## src/rtl/uart_prog_loader.sv

```systemverilog
// -----------------------------------------------------------------------------
// uart_prog_loader
//
// Receives a program image over an 8N1 UART line and packs the bytes into
// 32-bit little-endian words. Each completed word is presented with a
// one-cycle write strobe for the instruction memory. The load ends when the
// line has been idle for IDLE_BITS bit periods, with at least one word
// written, or as soon as MAX_WORDS words have been written. The CPU is held
// until UartOver rises.
//
// Ports:
//   clk          in   loader / instruction-memory clock
//   reset        in   asynchronous active-low reset (0 = reset)
//   rx           in   UART receive line, asynchronous, idles high
//   start        in   single-cycle pulse that (re)starts a load
//   UartData     out  assembled instruction word
//   UartAddress  out  byte address of UartData
//   UartWe       out  one-cycle write strobe (data/address valid while high)
//   UartOver     out  load complete, sticky until the next start
//   frame_err    out  sticky: bad stop bit or partial trailing word
//   busy         out  high while a load is in progress
// -----------------------------------------------------------------------------
module uart_prog_loader #(
  parameter int          CLKS_PER_BIT = 200,
  parameter int          IDLE_BITS    = 64,
  parameter int          MAX_WORDS    = 16384,
  parameter logic [31:0] ADDR_BASE    = 32'h0000_0000
) (
  input  logic        clk,
  input  logic        reset,
  input  logic        rx,
  input  logic        start,
  output logic [31:0] UartData,
  output logic [31:0] UartAddress,
  output logic        UartWe,
  output logic        UartOver,
  output logic        frame_err,
  output logic        busy
);

  localparam int BIT_CNT_W  = $clog2(CLKS_PER_BIT + 1);
  localparam int IDLE_LIMIT = IDLE_BITS * CLKS_PER_BIT;
  localparam int IDLE_W     = $clog2(IDLE_LIMIT + 1);
  localparam int WCNT_W     = $clog2(MAX_WORDS + 1);

  localparam logic [BIT_CNT_W-1:0] BIT_LAST  = BIT_CNT_W'(CLKS_PER_BIT - 1);
  localparam logic [BIT_CNT_W-1:0] HALF_LAST = BIT_CNT_W'(CLKS_PER_BIT / 2 - 1);
  localparam logic [IDLE_W-1:0]    IDLE_END  = IDLE_W'(IDLE_LIMIT);
  localparam logic [WCNT_W-1:0]    WORDS_END = WCNT_W'(MAX_WORDS);

  // ---------------------------------------------------------------------------
  // rx synchroniser
  // ---------------------------------------------------------------------------
  logic r_rx_meta;
  logic r_rx_sync;

  // NOTE: the synchroniser resets to the idle line level (1); resetting it to
  // 0 would look like a start bit the moment reset is released.
  always_ff @(posedge clk or negedge reset) begin
    if (!reset) begin
      r_rx_meta <= 1'b1;
      r_rx_sync <= 1'b1;
    end else begin
      // NOTE: non-blocking assignments make both flops sample the old values
      // at the same edge, which is what turns this into a two-stage chain.
      r_rx_meta <= rx;
      r_rx_sync <= r_rx_meta;
    end
  end

  // ---------------------------------------------------------------------------
  // RX byte receiver
  // ---------------------------------------------------------------------------
  typedef enum logic [1:0] {R_IDLE, R_START, R_DATA, R_STOP} rx_state_t;

  rx_state_t             r_rx_state;
  logic [BIT_CNT_W-1:0]  r_bit_clk;
  logic [2:0]            r_bit_idx;
  logic [7:0]            r_shift;
  logic                  r_stop_hold;   // bad stop seen, waiting for line high
  logic                  r_byte_valid;
  logic                  r_stop_err;

  always_ff @(posedge clk or negedge reset) begin
    if (!reset) begin
      r_rx_state   <= R_IDLE;
      r_bit_clk    <= '0;
      r_bit_idx    <= '0;
      r_shift      <= '0;
      r_stop_hold  <= 1'b0;
      r_byte_valid <= 1'b0;
      r_stop_err   <= 1'b0;
    end else begin
      r_byte_valid <= 1'b0;
      r_stop_err   <= 1'b0;
      case (r_rx_state)
        R_IDLE: begin
          r_bit_clk <= '0;
          if (!r_rx_sync) r_rx_state <= R_START;
        end

        // Re-check the start bit half a bit in; a short low pulse is a glitch.
        R_START: begin
          if (r_bit_clk == HALF_LAST) begin
            r_bit_clk <= '0;
            r_bit_idx <= '0;
            r_rx_state <= r_rx_sync ? R_IDLE : R_DATA;
          end else begin
            r_bit_clk <= r_bit_clk + 1'b1;
          end
        end

        // From mid-start, every full bit period lands in the middle of a bit.
        R_DATA: begin
          if (r_bit_clk == BIT_LAST) begin
            r_bit_clk <= '0;
            r_shift   <= {r_rx_sync, r_shift[7:1]};  // LSB first
            if (r_bit_idx == 3'd7) r_rx_state <= R_STOP;
            else                   r_bit_idx  <= r_bit_idx + 1'b1;
          end else begin
            r_bit_clk <= r_bit_clk + 1'b1;
          end
        end

        R_STOP: begin
          if (r_stop_hold) begin
            // Don't re-arm on a line that is still low, or the low level
            // would be taken as another start bit.
            if (r_rx_sync) begin
              r_stop_hold <= 1'b0;
              r_rx_state  <= R_IDLE;
            end
          end else if (r_bit_clk == BIT_LAST) begin
            r_bit_clk <= '0;
            if (r_rx_sync) begin
              r_byte_valid <= 1'b1;
              r_rx_state   <= R_IDLE;
            end else begin
              r_stop_err  <= 1'b1;
              r_stop_hold <= 1'b1;
            end
          end else begin
            r_bit_clk <= r_bit_clk + 1'b1;
          end
        end

        default: r_rx_state <= R_IDLE;
      endcase
    end
  end

  // ---------------------------------------------------------------------------
  // Word packer / loader control
  // ---------------------------------------------------------------------------
  typedef enum logic [1:0] {L_WAIT, L_LOAD, L_DONE} ld_state_t;

  ld_state_t          r_ld_state;
  logic [23:0]        r_word;        // bytes 0..2 of the word being built
  logic [1:0]         r_byte_idx;
  logic [WCNT_W-1:0]  r_word_cnt;
  logic [31:0]        r_addr;
  logic [IDLE_W-1:0]  r_idle_cnt;
  logic [31:0]        r_data;
  logic [31:0]        r_address;
  logic               r_we;
  logic               r_over;
  logic               r_frame_err;
  logic               r_busy;

  always_ff @(posedge clk or negedge reset) begin
    if (!reset) begin
      r_ld_state  <= L_WAIT;
      r_word      <= '0;
      r_byte_idx  <= '0;
      r_word_cnt  <= '0;
      r_addr      <= ADDR_BASE;
      r_idle_cnt  <= '0;
      r_data      <= '0;
      r_address   <= ADDR_BASE;
      r_we        <= 1'b0;
      r_over      <= 1'b0;
      r_frame_err <= 1'b0;
      r_busy      <= 1'b0;
    end else begin
      r_we <= 1'b0;
      // start has priority over everything, including a byte in the same cycle.
      if (start) begin
        r_ld_state  <= L_LOAD;
        r_over      <= 1'b0;
        r_frame_err <= 1'b0;
        r_busy      <= 1'b1;
        r_addr      <= ADDR_BASE;
        r_byte_idx  <= '0;
        r_word_cnt  <= '0;
        r_idle_cnt  <= '0;
      end else if (r_ld_state == L_LOAD) begin
        if (r_word_cnt == WORDS_END) begin
          // Evaluated in the strobe cycle of the last word, so UartOver rises
          // the cycle after it and the two are never high together.
          r_ld_state <= L_DONE;
          r_over     <= 1'b1;
          r_busy     <= 1'b0;
        end else if (r_byte_valid) begin
          r_idle_cnt <= '0;
          r_byte_idx <= r_byte_idx + 1'b1;  // wraps 3 -> 0
          case (r_byte_idx)
            2'd0: r_word[7:0]   <= r_shift;
            2'd1: r_word[15:8]  <= r_shift;
            2'd2: r_word[23:16] <= r_shift;
            default: begin
              r_data     <= {r_shift, r_word};
              r_address  <= r_addr;
              r_we       <= 1'b1;
              r_addr     <= r_addr + 32'd4;
              r_word_cnt <= r_word_cnt + 1'b1;
            end
          endcase
        end else if (r_idle_cnt == IDLE_END) begin
          r_idle_cnt <= '0;
          // With nothing written yet the host simply hasn't started sending.
          if (r_word_cnt != '0) begin
            r_ld_state <= L_DONE;
            r_over     <= 1'b1;
            r_busy     <= 1'b0;
            if (r_byte_idx != 2'd0) r_frame_err <= 1'b1;
          end
        end else begin
          r_idle_cnt <= r_idle_cnt + 1'b1;
        end

        if (r_stop_err) r_frame_err <= 1'b1;
      end
    end
  end

  assign UartData    = r_data;
  assign UartAddress = r_address;
  assign UartWe      = r_we;
  assign UartOver    = r_over;
  assign frame_err   = r_frame_err;
  assign busy        = r_busy;

endmodule

```

## config.mk

```make
export PLATFORM = asap7
export DESIGN_NAME = uart_prog_loader
export DESIGN_NICKNAME = d
export VERILOG_FILES = /design/src/rtl/uart_prog_loader.sv
export SDC_FILE = /design/constraint.sdc
export NUM_CORES = 1
export LEC_CHECK = 0
export BUFFER_PORTS_ARGS = -buffer_cell BUFx2_ASAP7_75t_R
export CAP_MARGIN = 0
export CORE_ASPECT_RATIO = 1.25
export CORE_MARGIN = 1.5
export CORE_UTILIZATION = 55
export CORNER = WC
export DETAILED_ROUTE_END_ITERATION = 8
export HOLD_SLACK_MARGIN = 5.0
export PLACE_DENSITY_LB_ADDON = 0.1
export RECOVER_POWER = 25
export SLEW_MARGIN = 25
export SYNTH_ARGS = -nofsm -noshare
export SYNTH_HDL_FRONTEND = slang
export SYNTH_SLANG_ARGS = --single-unit
```

## constraint.sdc

```tcl
# times in ps, capacitances in fF
create_clock -name clk -period 1029 [get_ports clk]
set_input_delay 51.45 -clock clk [delete_from_list [all_inputs] [get_ports clk]]
set_output_delay 51.45 -clock clk [all_outputs]
set_load 0.5 [all_outputs]
```

## asap7_excerpts/config.mk

```make
# From asap7/config.mk (excerpt)
# A value set with ?= is a default, which the design's own settings replace.
export DONT_USE_CELLS          = *x1p*_ASAP7* *xp*_ASAP7*
export DONT_USE_CELLS          += SDF* ICG*
export MIN_ROUTING_LAYER       ?= M2
export MIN_CLK_ROUTING_LAYER   ?= M4
export MAX_ROUTING_LAYER       ?= M7
```

## asap7_excerpts/tech.lef

```lef
# From asap7/lef/asap7_tech_1x_201209.lef (excerpt)
LAYER M1
  TYPE ROUTING ;
  DIRECTION VERTICAL ;
  PITCH 0.036 ;
  WIDTH 0.018 ;
END M1
LAYER M2
  TYPE ROUTING ;
  DIRECTION HORIZONTAL ;
  WIDTH 0.018 ;
  PITCH 0.045 0.036 ;
END M2
LAYER M3
  TYPE ROUTING ;
  DIRECTION VERTICAL ;
  PITCH 0.036 ;
  WIDTH 0.018 ;
END M3
LAYER M4
  TYPE ROUTING ;
  DIRECTION HORIZONTAL ;
  PITCH 0.048 ;
  WIDTH 0.024 ;
END M4
LAYER M5
  TYPE ROUTING ;
  DIRECTION VERTICAL ;
  PITCH 0.048 ;
  WIDTH 0.024 ;
END M5
LAYER M6
  TYPE ROUTING ;
  DIRECTION HORIZONTAL ;
  PITCH 0.064 ;
  WIDTH 0.032 ;
END M6
LAYER M7
  TYPE ROUTING ;
  DIRECTION VERTICAL ;
  PITCH 0.064 ;
  WIDTH 0.032 ;
  TYPE ROUTING ;
  DIRECTION VERTICAL ;
END M7
# From asap7/lef/asap7sc7p5t_28_R_1x_220121a.lef (excerpt)
SITE asap7sc7p5t
  CLASS CORE ;
  SIZE 0.054 BY 0.270 ;
END asap7sc7p5t
```

## asap7_excerpts/setRC.tcl

```tcl
# From asap7/setRC.tcl (excerpt)
# kohm/um and fF/um, for estimates until the routed wires are extracted.
set_layer_rc -layer M2 -resistance 4.62311E-02 -capacitance 1.84542E-01
set_layer_rc -layer M3 -resistance 3.63251E-02 -capacitance 1.53955E-01
set_layer_rc -layer M4 -resistance 2.03083E-02 -capacitance 1.89434E-01
set_layer_rc -layer M5 -resistance 1.93005E-02 -capacitance 1.71593E-01
set_layer_rc -layer M6 -resistance 1.18619E-02 -capacitance 1.76146E-01
set_layer_rc -layer M7 -resistance 1.25311E-02 -capacitance 1.47030E-01
set_wire_rc -signal -resistance 3.23151E-02 -capacitance 1.73323E-01
set_wire_rc -clock -resistance 5.13971E-02 -capacitance 1.44549E-01
```

## asap7_excerpts/cells.lib

```liberty
/* An excerpt, not the whole library; the values are those that the flow read. Cells: for some kinds
   of gate, the type with the most total area after synthesis of run 1. Some cells of the worst
   setup path after layout of run 1 are included. Delay tables are given for some arcs of that path.
   The other tables are samples, cut to their first index points. All files have the units and
   conditions of the first. Everything else is left out. */
/* asap7/lib/NLDM/asap7sc7p5t_AO_RVT_SS_nldm_211120.lib.gz */
library (asap7sc7p5t_AO_RVT_SS_nldm_211120) {
  delay_model : table_lookup;
  capacitive_load_unit (1,ff);
  leakage_power_unit : "1pW";
  time_unit : "1ps";
  voltage_unit : "1V";
  nom_temperature : 100;
  nom_voltage : 0.63;
  operating_conditions (PVT_0P63V_100C) {
    process : 1;
    temperature : 100;
    voltage : 0.63;
  }
  lu_table_template (delay_template_7x7_x1) {
    variable_1 : input_net_transition;
    variable_2 : total_output_net_capacitance;
  }
  cell (AO211x2_ASAP7_75t_R) {
    area : 0.23328;
    pin (Y) {
      direction : output;
      function : "(A1 * A2) + (B) + (C)";
      timing () {
        related_pin : "A1";
        timing_sense : positive_unate;
        timing_type : combinational;
        cell_rise (delay_template_7x7_x1) {
          index_1 ("5, 10, 20, 40, 80, 160, 320");
          index_2 ("1.44, 2.88, 5.76, 11.52, 23.04, 46.08, 92.16");
          values ( \
            "38.7525, 44.9364, 55.4964, 74.7822, 112.151, 186.221, 333.945", \
            "40.1729, 46.3533, 56.9173, 76.199, 113.569, 187.649, 335.369", \
            "43.254, 49.429, 59.9883, 79.286, 116.661, 190.742, 338.466", \
            "50.1375, 56.2058, 66.736, 86.0151, 123.389, 197.474, 345.201", \
            "62.4049, 68.6283, 79.1893, 98.5245, 135.913, 210.046, 357.776", \
            "81.0382, 87.5322, 98.3074, 117.766, 155.396, 229.485, 377.17", \
            "108.431, 115.549, 126.725, 146.238, 183.828, 258.132, 405.873" \
          );
        }
      }
    }
    pin (A1) {
      direction : input;
      capacitance : 0.843544;
    }
    pin (A2) {
      direction : input;
      capacitance : 0.793978;
    }
    pin (B) {
      direction : input;
      capacitance : 0.768002;
    }
    pin (C) {
      direction : input;
      capacitance : 0.807729;
    }
  }
}
/* asap7/lib/NLDM/asap7sc7p5t_OA_RVT_SS_nldm_211120.lib.gz */
library (asap7sc7p5t_OA_RVT_SS_nldm_211120) {
  cell (OA21x2_ASAP7_75t_R) {
    area : 0.10206;
    leakage_power () {
      value : 2495.68;
    }
    pin (Y) {
      direction : output;
      function : "(A1 * B) + (A2 * B)";
    }
    pin (A1) {
      direction : input;
      capacitance : 0.513005;
    }
    pin (A2) {
      direction : input;
      capacitance : 0.542924;
    }
    pin (B) {
      direction : input;
      capacitance : 0.531608;
    }
  }
}
/* asap7/lib/NLDM/asap7sc7p5t_SEQ_RVT_SS_nldm_220123.lib */
library (asap7sc7p5t_SEQ_RVT_SS_nldm_220123) {
  power_lut_template (passive_power_template_7x1) {
    variable_1 : input_transition_time;
  }
  cell (DFFASRHQNx1_ASAP7_75t_R) {
    area : 0.37908;
    leakage_power () {
      value : 4004.39;
    }
    pin (QN) {
      direction : output;
      function : "IQN";
    }
    pin (CLK) {
      direction : input;
      capacitance : 0.433982;
      internal_power () {
        when : "(!D * !RESETN * !SETN * !QN)";
        rise_power (passive_power_template_7x1) {
          index_1 ("5, 10");
          values ( \
            "0.212268, 0.210696" \
          );
        }
      }
    }
    pin (D) {
      direction : input;
      capacitance : 0.527811;
    }
    pin (RESETN) {
      direction : input;
      capacitance : 0.704025;
    }
    pin (SETN) {
      direction : input;
      capacitance : 1.02641;
    }
    ff (IQN,IQNN) {
      clear : "!SETN";
      clocked_on : "CLK";
      next_state : "!D";
      preset : "!RESETN";
    }
  }
}
/* asap7/lib/NLDM/asap7sc7p5t_SIMPLE_RVT_SS_nldm_211120.lib.gz */
library (asap7sc7p5t_SIMPLE_RVT_SS_nldm_211120) {
  lu_table_template (delay_template_7x7_x1) {
    variable_1 : input_net_transition;
    variable_2 : total_output_net_capacitance;
  }
  power_lut_template (power_template_7x7_x1) {
    variable_1 : input_transition_time;
    variable_2 : total_output_net_capacitance;
  }
  cell (AND2x2_ASAP7_75t_R) {
    area : 0.08748;
    leakage_power () {
      value : 2258.46;
    }
    pin (Y) {
      direction : output;
      function : "(A * B)";
    }
    pin (A) {
      direction : input;
      capacitance : 0.447496;
    }
    pin (B) {
      direction : input;
      capacitance : 0.490388;
    }
  }
  cell (NAND2x1_ASAP7_75t_R) {
    area : 0.08748;
    leakage_power () {
      value : 1019.9;
    }
    pin (Y) {
      direction : output;
      function : "(!A) + (!B)";
      internal_power () {
        related_pin : "B";
        rise_power (power_template_7x7_x1) {
          index_1 ("5, 10");
          index_2 ("0.72, 1.44");
          values ( \
            "0.154834, 0.159677", \
            "0.148475, 0.154539" \
          );
        }
      }
    }
    pin (A) {
      direction : input;
      capacitance : 0.924899;
    }
    pin (B) {
      direction : input;
      capacitance : 0.924444;
    }
  }
  cell (NOR3x1_ASAP7_75t_R) {
    area : 0.16038;
    pin (Y) {
      direction : output;
      function : "(!A * !B * !C)";
      timing () {
        related_pin : "C";
        timing_sense : negative_unate;
        timing_type : combinational;
        cell_fall (delay_template_7x7_x1) {
          index_1 ("5, 10, 20, 40, 80, 160, 320");
          index_2 ("0.72, 1.44, 2.88, 5.76, 11.52, 23.04, 46.08");
          values ( \
            "15.7691, 19.5935, 26.9731, 41.3043, 69.4832, 125.443, 237.077", \
            "17.5891, 21.3952, 28.8048, 43.1635, 71.3573, 127.365, 238.947", \
            "21.1273, 24.9383, 32.3581, 46.7081, 74.9288, 130.758, 242.245", \
            "28.5744, 32.5892, 40.0258, 54.0007, 82.4205, 138.407, 249.68", \
            "39.6988, 45.216, 54.5485, 69.8358, 97.7624, 153.396, 264.805", \
            "55.9695, 63.5235, 76.3218, 96.8361, 129.54, 184.665, 295.663", \
            "80.6099, 90.7924, 107.354, 136.018, 179.993, 247.55, 359.533" \
          );
        }
      }
    }
    pin (A) {
      direction : input;
      capacitance : 1.23665;
    }
    pin (B) {
      direction : input;
      capacitance : 1.19875;
    }
    pin (C) {
      direction : input;
      capacitance : 1.15363;
    }
  }
}
```

# After elaboration in Yosys (flattened, before gate mapping)
# Index checks and enable logic that the tools add are counted.
# word_totals
regBits	183
latchBits	0
ramBits	0
romBits	0
in_bits	4
out_inout_bits	68
elab_cells	156
mem_count	0
# op_classes
n_addsub	6
n_mul	0
div_mod_pow	0
order_cmp	0
n_eq_ne	23
shifts	0
n_mux	76
bitwise	3
reduce_logical	25
# op_table
op	count
32-bit 2-to-1 mux	5
15-bit 2-to-1 mux	5
14-bit 2-to-1 mux	5
2-bit 2-to-1 mux	18
1-bit 2-to-1 mux	34
32-bit by 3-bit adder with 32-bit output, second input constant	1
8-bit case mux with 4 select lines	1
5-bit AND reduction	5
8-bit 2-to-1 mux	3
15-bit by 1-bit adder with 15-bit output, second input constant	1
15-bit == test, second input constant	1
15-bit nonzero test	1
3-bit nonzero test	5
14-bit by 1-bit adder with 14-bit output, second input constant	1
14-bit == test, second input constant	1
2-bit inequality test, second input constant	7
4-bit AND reduction	3
3-bit 2-to-1 mux	3
8-bit by 1-bit adder with 8-bit output, second input constant	1
8-bit by 7-bit == test with 1-bit output, second input constant	1
8-bit == test, second input constant	1
2-bit case mux with 4 select lines	1
2-bit nonzero test	4
2-bit by 1-bit == test with 1-bit output, second input constant	3
other kinds (14)	22

# Longest topological paths before layout
# Gate-level depths: netlist of run 1.
# depth
depth_word	9
ltp_mapped	8

# Least setup slack after synthesis of run 1
# OpenSTA, ideal clock, no wires.
# synth_path
path_kind	register to register
startpoint	reg r_idle_cnt[0]
endpoint	reg r_idle_cnt[13]
setup_ps	10.6
arrival_time_ps	544.8
setup_slack_ps	473.6
path_stages_with_launch	9
path_buffers	2
synth_period_minus_slack_ps	555.4
path_cell_list	DFFASRHQNx1 -> OR5x1 -> BUFx3 -> OR4x1 -> OR4x1 -> OA21x2 -> OR5x1 -> OA211x2 -> BUFx6f
# synth_between
elab_chain_len	6
word_cells_on_any_way	7
classes_between	1 x add/sub; 1 x eq/ne; 5 x mux
# synth_lines
element	line_no	rtl
from (decl)	162	logic [IDLE_W-1:0] r_idle_cnt;
from (signal assigned)	228	r_idle_cnt <= r_idle_cnt + 1'b1;
14-bit by 1-bit adder with 14-bit output / 14-bit == test (equally long branches)	228, 218	
14-bit 2-to-1 mux *	218	end else if (r_idle_cnt == IDLE_END) begin
14-bit 2-to-1 mux *	203	end else if (r_byte_valid) begin
14-bit 2-to-1 mux *	197	if (r_word_cnt == WORDS_END) begin
14-bit 2-to-1 mux *	196	end else if (r_ld_state == L_LOAD) begin
14-bit 2-to-1 mux *	187	if (start) begin
# Mark *: on every way between the ends. The rest lies on a longest branch, timed or not. The select of a mux whose other input is x is not followed.
# A chain may end at the register's enable or synchronous reset.

# Worst setup path in the final report of run 1
# layout_path
startpoint	reg r_word_cnt[5]
endpoint	reg r_data[15] (netlist: UartData[15])
# layout_between
elab_chain_len	3
# layout_lines
element	line_no	rtl
from (decl)	160	logic [WCNT_W-1:0] r_word_cnt;
from (signal assigned)	215	r_word_cnt <= r_word_cnt + 1'b1;
15-bit == test	197	
1-bit NOT (no line)	--	
5-bit AND reduction (no line)	--	
to (signal assigned)	211	r_data <= {r_shift, r_word};
to (decl)	163	logic [31:0] r_data;
# Every way passes these cells.

# Use of the excerpt's cells after synthesis of run 1
# synth_cell_usage
cell_type	count	area_um2
DFFASRHQNx1	177	67.097
NAND2x1	90	7.873
OA21x2	68	6.940
AND2x2	51	4.461
NOR3x1	2	0.321
AO211x2	1	0.233
types not in the excerpt (24)	455	39.803
total	844	126.729

# Worst setup path after layout of run 1, arc by arc
# Extracted parasitics: loads include the wires, and delays are computed at the effective capacitance, not at the whole load.
# layout_launch
path_kind	register to register
launch_clock_arrival_ps	126.1
# layout_path_arcs
cell_type	pins	edge_in_out	wire_delay_in_ps	in_slew_ps	fanout	load_fF	cell_delay_ps
DFFASRHQNx1	CLK->QN	rise->rise	0.0	26.0	6	4.37	116.1
AND4x1	A->Y	rise->rise	0.4	85.0	1	0.55	57.4
AND5x1	E->Y	rise->rise	0.0	21.8	5	4.25	85.0
AO211x2	A1->Y	rise->rise	0.6	76.0	33	22.39	130.3
NOR3x1	C->Y	rise->fall	4.6	176.8	2	1.68	68.6
BUFx6f	A->Y	fall->fall	0.1	65.1	15	14.41	51.2
BUFx16f	A->Y	fall->fall	6.1	40.6	42	37.30	46.4
BUFx16f	A->Y	fall->fall	1.6	42.1	44	36.19	46.7
NAND2x1	B->Y	fall->rise	17.5	66.6	1	0.60	26.9
OA21x2	B->Y	rise->rise	0.0	29.3	1	0.75	34.8
# layout_capture
arrival_time_ps	820.3
required_time_ps	1122.5
setup_slack_ps	302.2

==> flow_metrics.tcl, run 1 <==
set metrics [dict create \
    status "finished, violations left" \
    violations "slew limit" \
    syn-cell-area_um2 127 \
    firstDrtPassIters 3 \
    p_sw_mw 0.0729 \
    clk_latency_ps 127 \
    ys.flop_type "DFFASRHQNx1" \
    required_ps 1122 \
    die_y_um 20.0 \
    initial_core_util 0.559 \
    synth_area_leader_cell "DFFASRHQNx1" \
    ys_ff_latch 177 \
    fin_area_um2 147 \
    tightest_slew_ps 484 \
    ys_seq_area_frac 0.529 \
    cts_inserted_buffers 17 \
    power_density_mw_per_mm2 1750 \
    routed_via_density 6.79 \
    multiInputGateArea_um2 51.5 \
    skew_ps 9.11 \
    finalHoldViolCount 0 \
    grt-ovfl-total 0 \
    detail-route-antenna-nets 0 \
    post-synth-top-count-cell "DFFASRHQNx1" \
    sw_frac_of_total 0.284 \
    drcViolationCount 0 \
    hp-class "input pin to register" \
    synth_top_area_share 0.529 \
    fin_crit_ps 727 \
    num_vias 8246 \
    first_global_vias 7359 \
    place_inst 1173 \
    cts_tree "done" \
    grt_usage 0.0794 \
    peakVddDrop_mv 0.951 \
    path_class "register to register" \
    drt-initial-drc-count 192 \
    crit_path_end_kind "register" \
    seqCellArea_um2 67.1 \
    fill_cells 1236 \
    synthTopCellsByCount "177 x DFFASRHQNx1, 97 x INVx1, 90 x NAND2x1" \
    h-tree-depth 4 \
    cts.sinks 177 \
    place_congestion 0.521 \
    drive_above_1_share 0.260 \
    crit_fanout 44 \
    p_int_mw 0.182 \
    async_flop_share 1.00 \
    reg2reg_depth 9 \
    ys_warn_count 1 \
    synthCells 844 \
    setup_viol 0 \
    post-dp-hpwl_mm 1.51 \
    ys_types 30 \
    core.rowCount 62 \
    power_frac_comb 0.077 \
    p_seq_frac 0.443 \
    core-area_um2 227 \
    rsz0062_at_grt "no" \
    tns_ps 0 \
    fin_nets 1082 \
    clkPwrFrac 0.480 \
    clk_path_buf_depth 2 \
    arrival_ps 820 \
    die_w_um 16.6 \
    layout-area-overhead-vs-synth_pct 15.6 \
    syn_area_per_cell_um2 0.150 \
    timing.fmax_mhz 1380 \
    wl_per_cell_um 1.78 \
    pin_count 72 \
    synthTopCellsByArea "DFFASRHQNx1 53%, NAND2x1 6.2%, OA21x2 5.5%" \
    utilization 0.646 \
    grt_pass1_wl_mm 3.56 \
    n_antenna_cell 0 \
    port_buffers 69 \
    drv_cap 0 \
    final_cells 1215 \
    period_share 0.706 \
    clk_pin_slew_ps 27 \
    dieArea_um2 331 \
    drt_wl_total_mm 2.17 \
    maxSlewViolCount 134 \
    grt_max_degree 72 \
    place_ws_ps 321 \
    worstSetupStartpointType "register" \
    cts_root_buf "BUFx4" \
    setup_ws_ps 302 \
    power_leakage_nw 1470 \
    place_area_um2 141 \
    slew_headroom -0.512 \
    whs_path_depth 5 \
]
layout make-up:
class,count,area share
Sequential cell,177,0.458
Multi-Input combinational cell,517,0.351
Tie cell,179,0.0534
Timing Repair Buffer,89,0.0495
Inverter,97,0.0291
Clock buffer,21,0.0259
Tap cell,124,0.0247
Clock inverter,11,0.00806
cell usage in the layout (no fill, tap or decap), drive strengths merged, types with 2 or more instances in the layout:
cell,n
NAND2,90
AND5,5
OAI21,22
OR2,13
DFFASRHQN,177
OR5,18
BUF,110
NOR3,2
AO32,5
XOR2,15
XNOR2,5
OR4,27
AO21,25
TIELO,2
AND2,51
NOR2,18
AND4,16
OA21,68
OA211,9
OR3,46
AND3,44
AOI21,34
TIEHI,177
INV,107
repair_timing:
action | CTS | global route
hold buffers | 9 | 1
setup endpoints to repair | 0 | 0
setup buffers | 0 | 0
endpoints found under the hold margin | 76 | 1
per-stage QoR:
step | total power, mW | hold WS (ps)
floorplan | 0.128 | 8.61
global placement | 0.135 | 58.2
detailed placement | 0.136 | 58.3
CTS | 0.259 | 6.47
global route | 0.265 | 22.4
finish | 0.257 | 27.7
state kept, by name (all words and copies together) (netlist names), 2 cells and up:
register,count
UartAddress,30
UartData,32
r_addr,30
r_bit_clk,8
r_bit_idx,3
r_byte_idx,2
r_idle_cnt,14
r_rx_state,2
r_shift,8
r_word,24
r_word_cnt,15
cell families (layout without fill, tap and decap cells):
kind of cell / count (synthesis) / in the layout / synth area share
AND/OR/NAND/NOR: 331 / 331 / 0.240
flip-flops: 177 / 177 / 0.529
AO/OA/AOI/OAI: 166 / 166 / 0.141
buffers and inverters: 148 / 218 / 0.0635
XOR/XNOR: 20 / 20 / 0.0253
other: 2 / 179 / 0.000690
routing by layer:
| layer | GRT usage | routed length (um) | vias to the layer above |
|---|---|---|---|
| M1 | - | - | 3118 |
| M2 | 0.193 | 857 | 4676 |
| M3 | 0.159 | 1120 | 398 |
| M4 | 0.0193 | 157 | 54 |
| M5 | 0.0179 | 37 | 0 |
| M6 | 0 | 0 | 0 |
| M7 | 0 | 0 | - |
worst max-delay path: stages (launching register included):
cell	delay, ps
DFFASRHQNx1	116
AND4x1	57
AND5x1	85
AO211x2	130
NOR3x1	69
BUFx6f	51
BUFx16f	46
BUFx16f	47
NAND2x1	27
OA21x2	35
worst paths after layout:
path                       slack, ps          start              end
setup / recovery                 302  r_word_cnt[5]     UartData[15]
hold / removal                    28             rx        r_rx_meta
setup reg to reg                 302  r_word_cnt[5]     UartData[15]
hold reg to reg                   68      r_rx_meta        r_rx_sync
max in group asynchronous        698          reset        r_rx_sync
min in group asynchronous         40          reset  UartAddress[16]
power by group through the flow:
stage	Clock (mW)	Combinational [mW]	Sequential (mW)
floorplan	0	0.0119	0.116
CTS	0.125	0.0201	0.114
finish	0.123	0.0198	0.114
global placement	0	0.0191	0.116
detailed placement	0	0.0195	0.116
global route	0.130	0.0214	0.114
Power figures use the tool's default switching activity.
==> run 2: changes to the inputs <==
- ABC_AREA: unset -> 1
- clock period: 1029 -> 680 ps (I/O delays scaled with it)
==> run 2 against run 1 <==
The flow still finishes with violations (slew limit). Worst hold slack got worse by 14 ps. Non-clock buffer count rose by 6. Worst setup slack got worse by 180 ps. Critical endpoint is now r_addr[15].
==> flow_metrics.tcl, run 2 <==
set metrics [dict create \
    initial_core_util 0.564 \
    ys.flop_type "DFFASRHQNx1" \
    cts.sinks 177 \
    grt_usage 0.0819 \
    synth_area_leader_cell "DFFASRHQNx1" \
    violations "slew limit" \
    place_congestion 0.541 \
    core.rowCount 65 \
    post-dp-hpwl_mm 1.73 \
    peakVddDrop_mv 1.41 \
    post-synth-top-count-cell "NOR2x1" \
    wl_m2_um 933 \
    cts_root_buf "BUFx4" \
    hp-class "input pin to register" \
    maxSlewViolCount 70 \
    async_flop_share 1.00 \
    tightest_slew_ps 487 \
    layout-area-overhead-vs-synth_pct 15.3 \
    place_inst 1357 \
    synth_top_area_share 0.474 \
    pin_count 72 \
    cts_tree "done" \
    clk_pin_slew_ps 27 \
    timing.fmax_mhz 1790 \
    synthTopCellsByArea "DFFASRHQNx1 47%, NOR2x1 11%, NAND2x1 6.8%" \
    crit_fanout 21 \
    drive_above_1_share 0.160 \
    drcViolationCount 0 \
    period_share 0.821 \
    final_common_cell "NOR2x1" \
    clk_latency_ps 129 \
    ys_seq_area_frac 0.474 \
    clk_path_buf_depth 2 \
    num_vias 8830 \
    tns_ps 0 \
    grt_pass1_wl_mm 3.95 \
    ys_types 32 \
    grt_max_degree 84 \
    rsz0062_at_grt "no" \
    detail-route-antenna-nets 0 \
    holdWs_ps 14.0 \
    die_y_um 20.9 \
    crit_path_end_kind "register" \
    synthCells 1006 \
    dieArea_um2 363 \
    drt-initial-drc-count 181 \
    firstDrtPassIters 4 \
    arrival_ps 654 \
    h-tree-depth 4 \
    first_global_vias 8259 \
    routed_via_density 6.28 \
    dr_wl_m4_um 150 \
    n_antenna_cell 0 \
    port_buffers 69 \
    drv_cap 0 \
    die_w_um 17.3 \
    syn-cell-area_um2 142 \
    skew_ps 9.69 \
    power_leakage_nw 1540 \
    core-area_um2 251 \
    cts_inserted_buffers 17 \
    drt_wl_total_mm 2.38 \
    fin_nets 1266 \
    path_class "register to register" \
    route.m3.wl_mm 1.25 \
    wl_per_cell_um 1.69 \
    finalHoldViolCount 0 \
    final_cell_mix "178 x NOR2x1, 177 x DFFASRHQNx1, 177 x TIEHIx1, 160 x INVx1, 110 x NAND2x1" \
    required_ps 775 \
    slew_headroom -0.523 \
    power_density_mw_per_mm2 2550 \
    ys_ff_latch 177 \
    setup_viol 0 \
    ys_warn_count 1 \
    syn_area_per_cell_um2 0.141 \
    largest_reg_flops 32 \
    grt-ovfl-total 0 \
    fin_crit_ps 558 \
    final_cells 1405 \
    worstSetupStartpointType "register" \
    synthTopCellsByCount "178 x NOR2x1, 177 x DFFASRHQNx1, 160 x INVx1" \
    status "finished, violations left" \
]
==> run 2: metrics by stage <==
stage | setup WS [ps] | area (um^2) | util | total power [mW]
floorplan | 201 | 149 | - | 0.207
global placement | 141 | 156 | 0.621 | 0.219
detailed placement | 130 | 156 | 0.621 | 0.219
CTS | 124 | 163 | 0.649 | 0.419
global route | 101 | 163 | 0.650 | 0.430
finish | 122 | 163 | 0.650 | 0.417
==> run 2: timing repair <==
action,CTS,global route
hold buffers,13,1
setup buffers,0,0
setup endpoints to repair,0,0
hold endpoints to repair,77,4
==> run 2: critical path, cell delays in order, from the launching register on <==
cell and delay (ps):
DFFASRHQNx1 120, NAND2x1 35, NOR2x1 31, NAND2x2 24, OAI21x1 55, BUFx2 118, NOR2x1 71, NOR2x1 25
OA21x2 36
==> run 2: final timing paths <==
check / slack (ps) / depth (start not counted) / startpoint / endpoint
max in group asynchronous: 336 / 6 / reset / r_rx_sync
worst max-delay path: 122 / 8 / r_word_cnt[6] / r_addr[15]
worst min-delay path: 14 / 5 / start / frame_err
worst min register to register: 69 / 1 / r_rx_meta / r_rx_sync
min in group asynchronous: 27 / 6 / reset / UartData[31]
worst max register to register: 122 / 8 / r_word_cnt[6] / r_addr[15]
==> run 2: report_power, final <==
group          internal, mW  switching, mW  leakage, nW
Combinational        0.0155         0.0227         1030
Clock                 0.101         0.0994          102
Sequential            0.172        0.00454          400
Total                 0.288          0.127         1540
==> run 2: metal layers <==
metal	vias up	global-route usage	share of wire
M5	0	0.0176	0.018
M1	3471	-	-
M4	57	0.0208	0.063
M6	0	0	0
M2	4932	0.184	0.39
M7	-	0	0
M3	370	0.176	0.53
==> run 2: area by class of cell <==
| class | count | area, um^2 |
|---|---|---|
| Clock buffer | 19 | 3.75 |
| Inverter | 165 | 7.30 |
| Multi-Input combinational cell | 627 | 63.7 |
| Timing Repair Buffer | 95 | 7.39 |
| Fill cell | 1405 | 87.9 |
| Sequential cell | 177 | 67.1 |
| Tie cell | 179 | 7.83 |
| Tap cell | 130 | 3.79 |
| Clock inverter | 13 | 2.29 |
==> run 2: cells by family (layout without fill, tap and decap cells) <==
group	count (synthesis)	after routing	share of synthesized area
AND/OR/NAND/NOR	389	389	0.264
AO/OA/AOI/OAI	215	215	0.160
buffers and inverters	200	292	0.0751
flip-flops	177	177	0.474
XOR/XNOR	23	23	0.0261
other	2	179	0.000618
==> run 3: changes to the inputs <==
- clock period: 680 -> 570 ps (I/O delays scaled with it)
==> run 3 against run 2 <==
First-iteration DRC count rose by 13%. Critical endpoint is now r_addr[5]. Sequential share of layout area barely moved. The flow still finishes with violations (slew limit). Non-clock buffer count rose by 7. Clock skew fell by 1.0 ps.
==> flow_metrics.tcl, run 3 (synthesis gave the netlist of run 2 again) <==
set metrics [dict create \
    status "finished, violations left" \
    violations "slew limit" \
    p_seq_frac 0.433 \
    wl_per_cell_um 1.73 \
    firstDrtPassIters 4 \
    cts_root_buf "BUFx4" \
    power_frac_comb 0.095 \
    p_sw_mw 0.147 \
    num_vias 8922 \
    path_buf_inv 2 \
    drcViolationCount 0 \
    maxSlewViolCount 49 \
    holdWs_ps 20.5 \
    fin_crit_ps 510 \
    setup_viol 0 \
    final_cell_mix "178 x NOR2x1, 177 x DFFASRHQNx1, 177 x TIEHIx1, 160 x INVx1, 110 x NAND2x1" \
    crit_chain "NAND2x1 -> NOR2x1 -> NAND2x1 -> OAI21x1 -> BUFx6f -> NAND2x2 -> INVx2 -> AO22x1" \
    timing.fmax_mhz 1960 \
    grt_max_degree 113 \
    n_antenna_cell 0 \
    tns_ps 0 \
    pin_count 72 \
    worstSetupStartpointType "register" \
    layout-area-overhead-vs-synth_pct 15.2 \
    crit_path_end_kind "register" \
    first_global_vias 8190 \
    critPathMaxStageDelay_ps 116 \
    clk_latency_ps 128 \
    drv_cap 0 \
    power_leakage_nw 1540 \
    total_power_mw 0.489 \
    rsz0062_at_grt "no" \
    place_congestion 0.554 \
    crit_family "simple AND/OR/NAND/NOR gates" \
    drt-initial-drc-count 204 \
    final_common_cell "NOR2x1" \
    die_y_um 20.9 \
    drt_wl_total_mm 2.44 \
    sw_frac_of_total 0.300 \
    core.rowCount 65 \
    clk_path_buf_depth 2 \
    h-tree-depth 4 \
    post-dp-hpwl_mm 1.81 \
    dieArea_um2 363 \
    drive_above_1_share 0.164 \
    cts_inserted_buffers 17 \
    period_share 0.894 \
    initial_core_util 0.564 \
    core-area_um2 251 \
    cts.sinks 177 \
    p_int_mw 0.340 \
    slowest_stage "DFFASRHQNx1" \
    cts_tree "done" \
    clk_pin_slew_ps 27 \
    hp-class "input pin to register" \
    clkPwrFrac 0.472 \
    power_density_mw_per_mm2 3000 \
    grt-ovfl-total 0 \
    arrival_ps 624 \
    grt_pass1_wl_mm 4.00 \
    skew_ps 8.67 \
    port_buffers 69 \
    die_w_um 17.3 \
    peakVddDrop_mv 1.79 \
    finalHoldViolCount 0 \
    crit_top_cell "NAND2x1" \
    largest_reg_flops 32 \
    grt_usage 0.0834 \
    path_class "register to register" \
    slew_headroom -0.121 \
    fin_nets 1273 \
    required_ps 684 \
    detail-route-antenna-nets 0 \
    tightest_slew_ps 359 \
    crit_fanout 17 \
    routed_via_density 6.32 \
]
-- run 3: cell types whose count changed in the layout (fill, tap and decap cells not counted), sizes merged --
cell     change
BUF          +7
CKINVDC      -2
INV          +1
-- run 3: power groups by stage --
stage	logic [mW]	clock network (mW)	registers, mW
final	0.0465	0.231	0.212
after global routing	0.0502	0.242	0.212
after CTS	0.0464	0.234	0.212
after detailed placement	0.0449	0	0.216
after global placement	0.0447	0	0.216
after floorplan	0.0311	0	0.215
-- run 3: worst min-delay path, cell delays in order --
cell     delay (ps)
BUFx2            19
BUFx2            23
BUFx2            35
BUFx2            46
AOI21x1          19
-- run 3: worst paths after layout --
path                       slack [ps]      startpoint               to  depth (start not counted)
max                                60  r_word_cnt[10]        r_addr[5]                          8
min                                21           start        frame_err                          5
max reg2reg                        60  r_word_cnt[10]        r_addr[5]                          8
min reg2reg                        68       r_rx_meta        r_rx_sync                          1
max in group asynchronous         151           reset  UartAddress[16]                          8
min in group asynchronous          51           reset       r_stop_err                          6
-- run 3: area by class of cell --
cell class / count / area, um^2
multi-input combinational: 627 / 63.7
inverter: 165 / 7.30
tie: 179 / 7.83
fill: 1429 / 88.1
clock buffer: 19 / 3.72
sequential: 177 / 67.1
timing repair buffer: 102 / 7.92
tap: 130 / 3.79
clock inverter: 12 / 1.63
-- run 3: through the flow --
stage | std cells | instance area (um^2) | util | setup WS, ps
3_5_place_dp | 1364 | 156 | 0.623 | 64.6
2_1_floorplan | 1183 | 149 | - | 90.8
5_1_grt | 1411 | 163 | 0.649 | 41.2
3_3_place_gp | 1364 | 156 | 0.623 | 74.3
6_report | 1411 | 163 | 0.649 | 60.5
4_1_cts | 1408 | 163 | 0.648 | 58.3
-- run 3: timing repair --
item / CTS / global route
endpoints found under the hold margin: 119 / 21
setup buffers: 0 / 0
hold buffers: 13 / 1
setup endpoints to repair: 0 / 0
-- run 3: per-layer routing --
metal	part of all wire	vias to the layer above	global-route usage	wire length, um
M7	0	-	0	0
M6	0	0	0	0
M5	0.018	0	0.0171	44
M4	0.072	51	0.0188	175
M3	0.52	392	0.175	1280
M2	0.39	4995	0.195	943
M1	-	3484	-	-
